[src/rtl/svc_rv_mc_seq.sv]
// Multi-cycle DIV/REM sequencer for the RISC-V EX stage: captures operands, stalls the pipe, starts the divider.
// Optional early-out for divide-by-zero and signed overflow is enabled by defining SVC_RV_MC_EARLY_OUT_EN.
module svc_rv_mc_seq #(
  parameter int XLEN       = 32,
  parameter int DIV_CYCLES = 32
) (
  input  logic            clk,
  input  logic            rst_n,
  input  logic            op_valid_ex,
  input  logic            is_div_ex,
  input  logic            is_signed_ex,
  input  logic            flush_ex,
  input  logic [XLEN-1:0] fwd_rs1_ex,
  input  logic [XLEN-1:0] fwd_rs2_ex,
  output logic            is_mc,
  output logic [XLEN-1:0] mc_rs1,
  output logic [XLEN-1:0] mc_rs2,
  output logic            div_start,
  output logic            stall_mc,
  output logic            mc_done,
  output logic            mc_dz,
  output logic            mc_ovf
);

  localparam int CNT_W = $clog2(DIV_CYCLES + 1);

  typedef enum logic [1:0] {IDLE, BUSY, DONE} state_t;

  state_t           state;
  state_t           state_nxt;
  logic [CNT_W-1:0] cnt;
  logic             dz_q;
  logic             ovf_q;
  logic             dz_c;
  logic             ovf_c;
  logic             early;
  logic             start;

`ifdef SVC_RV_MC_EARLY_OUT_EN
  assign dz_c  = (fwd_rs2_ex == '0);
  assign ovf_c = is_signed_ex & (fwd_rs1_ex == {1'b1, {(XLEN-1){1'b0}}}) & (fwd_rs2_ex == '1);
`else
  logic unused_signed;
  assign unused_signed = is_signed_ex;
  assign dz_c          = 1'b0;
  assign ovf_c         = 1'b0;
`endif

  assign early = dz_c | ovf_c;
  // Gated by rst_n so a div sitting in EX during reset cannot pulse div_start.
  assign start = rst_n & (state == IDLE) & op_valid_ex & is_div_ex & ~flush_ex;

  always_ff @(posedge clk) begin
    if (!rst_n) begin
      state <= IDLE;
    end else begin
      state <= state_nxt;
    end
  end

  always_ff @(posedge clk) begin
    if (!rst_n) begin
      cnt    <= '0;
      mc_rs1 <= '0;
      mc_rs2 <= '0;
      dz_q   <= 1'b0;
      ovf_q  <= 1'b0;
    end else if (start) begin
      cnt    <= CNT_W'(DIV_CYCLES - 1);
      mc_rs1 <= fwd_rs1_ex;
      mc_rs2 <= fwd_rs2_ex;
      dz_q   <= dz_c;
      ovf_q  <= ovf_c;
    end else if ((state == BUSY) && (cnt != '0)) begin
      cnt <= cnt - CNT_W'(1);
    end
  end

  always_comb begin
    state_nxt = state;
    is_mc     = 1'b0;
    div_start = 1'b0;
    stall_mc  = 1'b0;
    mc_done   = 1'b0;
    mc_dz     = 1'b0;
    mc_ovf    = 1'b0;
    case (state)
      IDLE: begin
        if (start) begin
          stall_mc = 1'b1;
          if (early) begin
            state_nxt = DONE;
          end else begin
            div_start = 1'b1;
            state_nxt = BUSY;
          end
        end
      end
      BUSY: begin
        is_mc    = 1'b1;
        stall_mc = 1'b1;
        if (cnt == '0) begin
          state_nxt = DONE;
        end
      end
      DONE: begin
        is_mc     = 1'b1;
        mc_done   = 1'b1;
        mc_dz     = dz_q;
        mc_ovf    = ovf_q;
        state_nxt = IDLE;
      end
      default: state_nxt = IDLE;
    endcase
    // A killed instruction must never retire, whatever state it was in.
    if (flush_ex) begin
      state_nxt = IDLE;
      mc_done   = 1'b0;
      mc_dz     = 1'b0;
      mc_ovf    = 1'b0;
    end
    if (!rst_n) begin
      state_nxt = IDLE;
      is_mc     = 1'b0;
      div_start = 1'b0;
      stall_mc  = 1'b0;
      mc_done   = 1'b0;
      mc_dz     = 1'b0;
      mc_ovf    = 1'b0;
    end
  end

endmodule

[config.mk]
export PLATFORM = asap7
export DESIGN_NAME = svc_rv_mc_seq
export DESIGN_NICKNAME = d
export VERILOG_FILES = /design/src/rtl/svc_rv_mc_seq.sv
export SDC_FILE = /design/constraint.sdc
export NUM_CORES = 1
export LEC_CHECK = 0
export ABC_AREA = 1
export BUFFER_PORTS_ARGS = -buffer_cell BUFx2_ASAP7_75t_R
export CELL_PAD_IN_SITES_DETAIL_PLACEMENT = 0
export CELL_PAD_IN_SITES_GLOBAL_PLACEMENT = 1
export CORE_MARGIN = 1
export CORE_UTILIZATION = 41
export CORNER = TC
export DETAILED_ROUTE_END_ITERATION = 8
export PLACE_DENSITY = 0.83
export SLEW_MARGIN = 20
export SYNTH_ARGS = -nofsm -noshare
export SYNTH_HDL_FRONTEND = slang
export SYNTH_SLANG_ARGS = --single-unit
[constraint.sdc]
# times in ps, capacitances in fF
create_clock -name clk -period 535 [get_ports clk]
set_input_delay 80.25 -clock clk [delete_from_list [all_inputs] [get_ports clk]]
set_output_delay 80.25 -clock clk [all_outputs]
set_load 2 [all_outputs]
Word-level counts from Yosys, hierarchy flattened
Index checks and enable logic that the tools add are counted.
Widths: inputs -> output; s select.

storage, ports and cells
  flip-flop bits (word level) = 72
  bits of input ports = 70
  output and inout bits = 70
  word-level logic and storage cells = 40

cells by class
  add/subtract/negate cells = 1
  eq/ne operators = 4
  multiplexer cells = 15
  bitwise gates (word level) = 6
  reductions and logical operators = 9

operators by type and width
  kind                 count
  $mux 5               2
  $mux 1               9
  $logic_not 6->1      1
  $reduce_bool 6->1    1
  $reduce_or 2->1      3
  $sub 6x1->6 const B  1
  $and 1x1->1          4
  $mux 2               2
  $pmux 2 s2           1
  $eq 2x1->1 const B   1
  $eq 2x2->1 const B   1
  $logic_not 2->1      1
  $ne 2x1->1 const B   1
  $ne 2x2->1 const B   1
  $not 1->1            2
  $pmux 1 s2           1
  $reduce_and 2->1     1
  $reduce_bool 2->1    1
  $logic_and 1x1->1    1

Longest topological paths before layout
Gate-level depths: netlist of the first run.

  depth after elaboration = 8
  mapped depth = 8
  mapped depth without buffers = 6

Worst setup path before layout of the first run
Ideal clock, no wire load.

  kind = input to output
  start point = input rst_n
  end point = output stall_mc
  arrival = 220.5 ps
  required time = 454.8 ps
  setup slack = 234.3 ps
  cell stages on the path = 5
  buffers on the path = 2
  cell sequence = BUFx6f NAND2x2 NOR3x2 BUFx2 OA21x2

on the way
  cells in the longest elaborated chain, start to end = 7

RTL lines
  item                      line  source
  start: declaration        8     input logic rst_n,
  $and 1x1->1 (4 in a row)  51    assign start = rst_n & (state == IDLE) & op_valid_ex & is_div_ex & ~flush_ex;
  $mux 1                    89    if (start) begin
  $pmux 1 s2                87    case (state)
  $mux 1 (*)                122   if (!rst_n) begin
  end: declaration          19    output logic stall_mc,

Mark *: on every way between the ends. The rest lies on a longest branch, timed or not.

Final worst setup path of the first run
  start point = register state[1]
  end point = output div_start

on the way
  cells in the longest elaborated chain, start to end = 8

RTL lines
  item                      line    source
  start: declaration        29      state_t state;
  start signal: assignment  57      state <= state_nxt;
  $logic_not 2->1 (*)       51, 87
  $and 1x1->1 (4 in a row)  51
  $mux 1                    --
  $mux 1 (*)                87
  $mux 1 (*)                122
  end: declaration          18      output logic div_start,

Marks and branches as above.

==> impl_metrics.tcl, run 1 <==
set metrics [dict create \
    hold_start "fwd_rs2_ex[12]" \
    final_antenna_net_count 0 \
    fp.dieW_um 13.1 \
    cts_hold_buf 0 \
    post-route-period-util_pct 71.1 \
    stdcell_count 625 \
    pin_count 140 \
    slew_headroom_pct 51.4 \
    cts_buffers 9 \
    initial_core_util_pct 42.2 \
    grt.overflow.total 0 \
    route.m3.wl_um 389 \
    ir_drop_mv 2.53 \
    tightest_slew_ps 156 \
    wirelength_um 969 \
    rr_worst_depth 6 \
    clk_latency_ps 63 \
    htree_levels 3 \
    synth-seq-cells 72 \
    core_um2 119 \
    fin_crit_ps 380 \
    reg2reg_from "state[1]$_SDFFE_PP0P_" \
    fin_tns_setup_ps 0 \
    clk_pin_slew_worst_paths_ps 23 \
    required_ps 455 \
    setup_viol_count_final 0 \
    skew_ps 4.16 \
    hpwlAfterDp_um 704 \
    synth_cells 411 \
    die_h_um 13.1 \
    drive_gt1_share_pct 31.0 \
    whs_path_depth 3 \
    syn2layout_area_growth_pct 25.0 \
    fin_nets 610 \
    diodes 0 \
    drc 0 \
    grt_pass1_vias 3500 \
    cts_setup_buffers 0 \
    ys_seq_area_share_pct 41.9 \
    rsz0062_at_grt "no" \
    arrival_ps 300 \
    dieArea_um2 171 \
    drt-m2-wl_um 375 \
    wl_m4_um 146 \
    slew_viol_final 0 \
    io_buffers 136 \
    ys_types 20 \
    hold_end "mc_rs2[12]$_SDFFE_PN0P_" \
    track_usage_pct 7.25 \
    whs_ps 40.0 \
    grt_pass1_wl_um 1580 \
    worstSetupPathType "flip-flop to output port" \
    gp_congestion 0.529 \
    clockBufferDepth 2 \
    status "complete, no violations" \
    cap_violations 0 \
    critPathLaunchType "flip-flop" \
    crit_path_end_kind "output port" \
    p_leak_nw 58.2 \
    clockRootBuffer "BUFx4" \
    synth_warnings 1 \
    dr.pass1.iters 2 \
    grt_start_max_net_pins 38 \
    avgSynthCellArea_um2 0.122 \
    power_density_nw_per_um2 4850 \
    syn_area_um2 50.2 \
    r2r_end "mc_rs1[16]$_SDFFE_PN0P_" \
    cts_sinks 72 \
    cts_tree "done" \
    reg2reg_setup_slack_ps 272 \
    hp-class "input port to flip-flop" \
    cp_max_fo 37 \
    max_freq_mhz 2630 \
    fin_util_pct 52.7 \
    via_per_inst 5.65 \
    hold_viol 0 \
    placed_cells 609 \
    cts-resized-gates 0 \
    drt-initial-drc-count 16 \
    wl_per_cell_um 1.55 \
    num_vias 3534 \
    rows 40 \
]
per-layer routing:
metal  GRT usage (%)  vias to the layer above  share of wire [%]
M5              3.37                        0                6.0
M1                 -                     1475                  -
M6                 0                        0                  0
M7                 0                        -                  0
M4              4.50                       73                 15
M2              16.3                     1783                 39
M3              12.0                      203                 40
area by class of cell:
class / instances / area (um2)
inverter: 77 / 3.43
multi-input combinational: 237 / 23.8
clock buffer: 14 / 1.41
tap: 80 / 2.33
sequential: 72 / 21.0
fill: 660 / 56.3
tie: 2 / 0.0875
timing repair buffer: 141 / 10.5
clock inverter: 2 / 0.146
cells by family after synthesis:
| family | after synthesis | synth area share (%) |
|---|---|---|
| xor+xnor | 2 | 0.640 |
| flops | 72 | 41.9 |
| compound gates | 76 | 17.6 |
| buf+inv | 101 | 10.7 |
| other cells | 1 | 0.0872 |
| simple gates | 159 | 29.2 |
where the power goes:
group / switching (mW) / internal (mW) / total [mW]
clock network: 0.0545 / 0.0455 / 0.0999
registers: 0.00136 / 0.163 / 0.165
logic: 0.0234 / 0.0162 / 0.0397
total: 0.0793 / 0.225 / 0.304
cell usage after synthesis (all sizes together):
library cell,count,area (um2)
BUF,24,1.97
AND2,3,0.262
XNOR2,1,0.160
AND3,1,0.0875
OAI21,7,0.816
NOR2,10,0.875
AND4,1,0.102
INV,77,3.38
AOI21,66,7.70
TIELO,1,0.0437
OA21,3,0.306
XOR2,1,0.160
NAND2,137,12.0
DFFHQN,72,21.0
NOR3,7,1.25
flip-flops by register name (all words and copies together) (netlist names):
register / flops
mc_rs1: 32
mc_rs2: 32
cnt: 6
state: 2
worst max-delay path, stage by stage (launching register included):
cell	delay [ps]
DFFHQNx1	65
NAND2x1	30
NOR3x2	23
BUFx3	59
BUFx2	47
worst max-delay path by stage:
stage,start,endpoint,slack [ps],cells after the start
final,state[1]$_SDFFE_PP0P_,div_start,155,4
after global routing,state[1]$_SDFFE_PP0P_,stall_mc,137,5
after CTS,state[1]$_SDFFE_PP0P_,stall_mc,146,5
after detailed placement,rst_n,stall_mc,160,6
after global placement,rst_n,stall_mc,161,6
after floorplan,rst_n,stall_mc,234,5
cells in the final DEF (no fill, tap or decap):
cell type,synthesis,layout
NOR2x1,10,10
AND2x2,3,3
OA21x2,3,3
BUFx4,0,9
DFFHQNx1,72,72
TIELOx1,1,2
BUFx3,5,2
XNOR2x2,1,1
OAI21x1,7,7
INVx3,0,4
AND4x1,1,1
XOR2x2,1,1
INVx1,76,75
BUFx2,17,138
NOR3x2,1,1
NAND2x2,1,1
BUFx4f,0,3
AOI21x1,66,66
NOR3x1,6,6
BUFx6f,2,3
NAND2x1,136,136
AND3x1,1,1
through the flow:
stage | setup slack, ps | total power, mW | area [um2]
after floorplan | 234 | 0.197 | 50.2
after global placement | 161 | 0.211 | 61.1
after detailed placement | 160 | 0.211 | 61.1
after CTS | 146 | 0.308 | 62.7
after global routing | 137 | 0.315 | 62.7
final | 155 | 0.304 | 62.7
Note: power is estimated with default switching activity, not from simulation.
==> run 2, diff against run 1 <==
- ABC_AREA: 1 -> 0
- CORE_UTILIZATION: 41 -> 33
- PLACE_DENSITY: 0.83 -> 0.74
- clock period: 535 -> 340 ps (I/O delays scaled with it)
==> run 2 against run 1 <==
  * Non-clock buffer count is 1 higher
  * Synthesized area shrank 14%
  * Critical path depth up 1
  * Hold slack got worse by 21 ps
  * Register-to-register slack worse by 210 ps
  * Utilization is 9.5 points lower
  * Sequential share of layout area increased by 4.1 points
  * Final cell count down 12%
  * Sequential cell count did not move
  * Clock power is 84% higher
  * Largest power group unchanged
==> impl_metrics.tcl, run 2 <==
set metrics [dict create \
    status "complete, no violations" \
    initial_core_util_pct 33.3 \
    gr-usage-m4_pct 2.44 \
    track_usage_pct 6.39 \
    arrival_ps 270 \
    ir_drop_mv 2.79 \
    dr.pass1.iters 2 \
    synth-seq-cells 72 \
    worstSetupPathType "flip-flop to output port" \
    drive_gt1_share_pct 64.1 \
    slew_viol_final 0 \
    critPathLaunchType "flip-flop" \
    hp-class "input port to flip-flop" \
    synth_warnings 1 \
    hold_start "flush_ex" \
    fp.dieW_um 13.4 \
    fin_tns_setup_ps 0 \
    core_um2 129 \
    syn2layout_area_growth_pct 29.7 \
    grt_pass1_wl_um 1450 \
    drt-initial-drc-count 49 \
    synth_cells 334 \
    reg2reg_from "state[1]$_SDFFE_PP0P_" \
    synth_async_sr_flop_share_pct 0 \
    fin_crit_ps 321 \
    stdcell_count 552 \
    die_h_um 13.4 \
    syn_area_um2 43.0 \
    hold_viol 0 \
    synth_area_leaders "DFFHQNx1 49%, OA211x2 18%, OR2x2 13%" \
    drc 0 \
    fin_nets 534 \
    pin_count 140 \
    synth_ff_type "DFFHQNx1" \
    hpwlAfterDp_um 641 \
    clk_pin_slew_worst_paths_ps 22 \
    cts_hold_buf 0 \
    yosysMostFrequentCell "DFFHQNx1" \
    synth_adder_area_share_pct 0 \
    synth_compound_area_share_pct 19.5 \
    clockRootBuffer "BUFx4" \
    skew_ps 3.39 \
    synth_common_cells "72 x DFFHQNx1, 71 x INVx1, 68 x OA211x2" \
    grt_pass1_vias 3143 \
    fin_ws_ps 18.9 \
    wl_per_cell_um 1.68 \
    via_per_inst 6.01 \
    synthSimpleGateAreaFrac_pct 18.6 \
    rr_worst_depth 5 \
    layout_commonest_cell "BUFx2" \
    gp_congestion 0.537 \
    tightest_slew_ps 157 \
    rows 42 \
    p_leak_nw 57.9 \
    avgSynthCellArea_um2 0.129 \
    max_freq_mhz 3110 \
    clk_latency_ps 62 \
    placed_cells 536 \
    synth.largest_area_cell "DFFHQNx1" \
    r2r_end "mc_rs2[9]$_SDFFE_PN0P_" \
    crit_path_end_kind "output port" \
    grt.overflow.total 0 \
    wirelength_um 928 \
    diodes 0 \
    clockBufferDepth 2 \
    busiest_layer "M2" \
    post-route-period-util_pct 94.4 \
    ys_seq_area_share_pct 48.8 \
    fillers 705 \
    hold_end "state[1]$_SDFFE_PP0P_" \
    final_cell_mix "137 x BUFx2, 72 x DFFHQNx1, 70 x INVx1" \
    dieArea_um2 180 \
    use_m3_pct 10.7 \
    power_density_nw_per_um2 9060 \
    required_ps 289 \
    rsz0062_at_grt "no" \
    top_regs "mc_rs1 (32), mc_rs2 (32), cnt (6)" \
    ys_types 20 \
    cap_violations 0 \
    grt_start_max_net_pins 76 \
    place_ws_ps 59.0 \
    cts_buffers 9 \
    cts_tree "done" \
    slew_headroom_pct 51.0 \
    cts_sinks 72 \
    setup_viol_count_final 0 \
    synth_comb_area_leader "compound AO/OA/AOI/OAI gates" \
    num_vias 3318 \
    reg2reg_setup_slack_ps 62 \
    synth_xor_area_share_pct 0.745 \
    m2_usage_pct 14.1 \
    whs_path_depth 3 \
    final_antenna_net_count 0 \
    htree_levels 3 \
    synth.top_cell.area_share_pct 48.8 \
    io_buffers 136 \
    cp_max_fo 25 \
]
## run 2: worst max-delay path by stage
stage,from,end,slack [ps],depth (start not counted)
5_1_grt,state[1]$_SDFFE_PP0P_,div_start,3,5
3_5_place_dp,state[0]$_SDFFE_PP0P_,mc_rs2[9]$_SDFFE_PN0P_,59,5
4_1_cts,state[1]$_SDFFE_PP0P_,div_start,2,5
3_3_place_gp,state[0]$_SDFFE_PP0P_,mc_rs2[10]$_SDFFE_PN0P_,60,5
6_report,state[1]$_SDFFE_PP0P_,div_start,19,5
2_1_floorplan,state[0]$_SDFFE_PP0P_,stall_mc,65,5
## run 2: cells by family (layout without fill, tap and decap cells)
kind of cell,after synthesis,count (layout)
buf+inv,97,230
simple gates,90,90
compound gates,72,72
flops,72,72
xor+xnor,2,2
other cells,1,2
## run 2: power breakdown
| part | internal (mW) | switching (mW) |
|---|---|---|
| clock | 0.0968 | 0.0871 |
| sequential | 0.261 | 0.00295 |
| combinational | 0.0319 | 0.0261 |
| total | 0.390 | 0.116 |
## run 2: routing by layer
| metal | share of wire (%) | routed length [um] |
|---|---|---|
| M3 | 41 | 384 |
| M7 | 0 | 0 |
| M4 | 8.6 | 80 |
| M5 | 9.5 | 88 |
| M6 | 0 | 0 |
| M2 | 40 | 375 |
## run 2: worst max-delay path, stage by stage (launching register included)
cell,delay (ps)
DFFHQNx1,65
INVx2,18
OR5x1,51
INVx2,17
BUFx6f,27
BUFx2,28
## run 2: area by class of cell
cell class	count	area (um2)	area share (%)
Inverter	73	3.24	5.80
Clock inverter	1	0.0729	0.131
Multi-Input combinational cell	164	16.7	29.9
Timing Repair Buffer	142	10.5	18.8
Tap cell	84	2.45	4.39
Clock buffer	14	1.78	3.19
Tie cell	2	0.0875	0.157
Sequential cell	72	21.0	37.6
## run 2: through the flow
step	power (mW)	hold slack [ps]	utilization, %	area (um2)
2_1_floorplan	0.310	58.4	-	43.1
3_3_place_gp	0.332	59.8	41.7	53.8
3_5_place_dp	0.333	61.0	41.7	53.8
4_1_cts	0.510	16.3	43.2	55.8
5_1_grt	0.522	15.9	43.2	55.8
6_report	0.506	19.5	43.2	55.8
## run 2: what timing repair did
| action | CTS | global route |
|---|---|---|
| resized for setup | 1 | 2 |
| endpoints found under the hold margin | 0 | 0 |
| gates cloned | 0 | 0 |
| setup buffers | 1 | 0 |
| setup endpoints to repair | 1 | 1 |
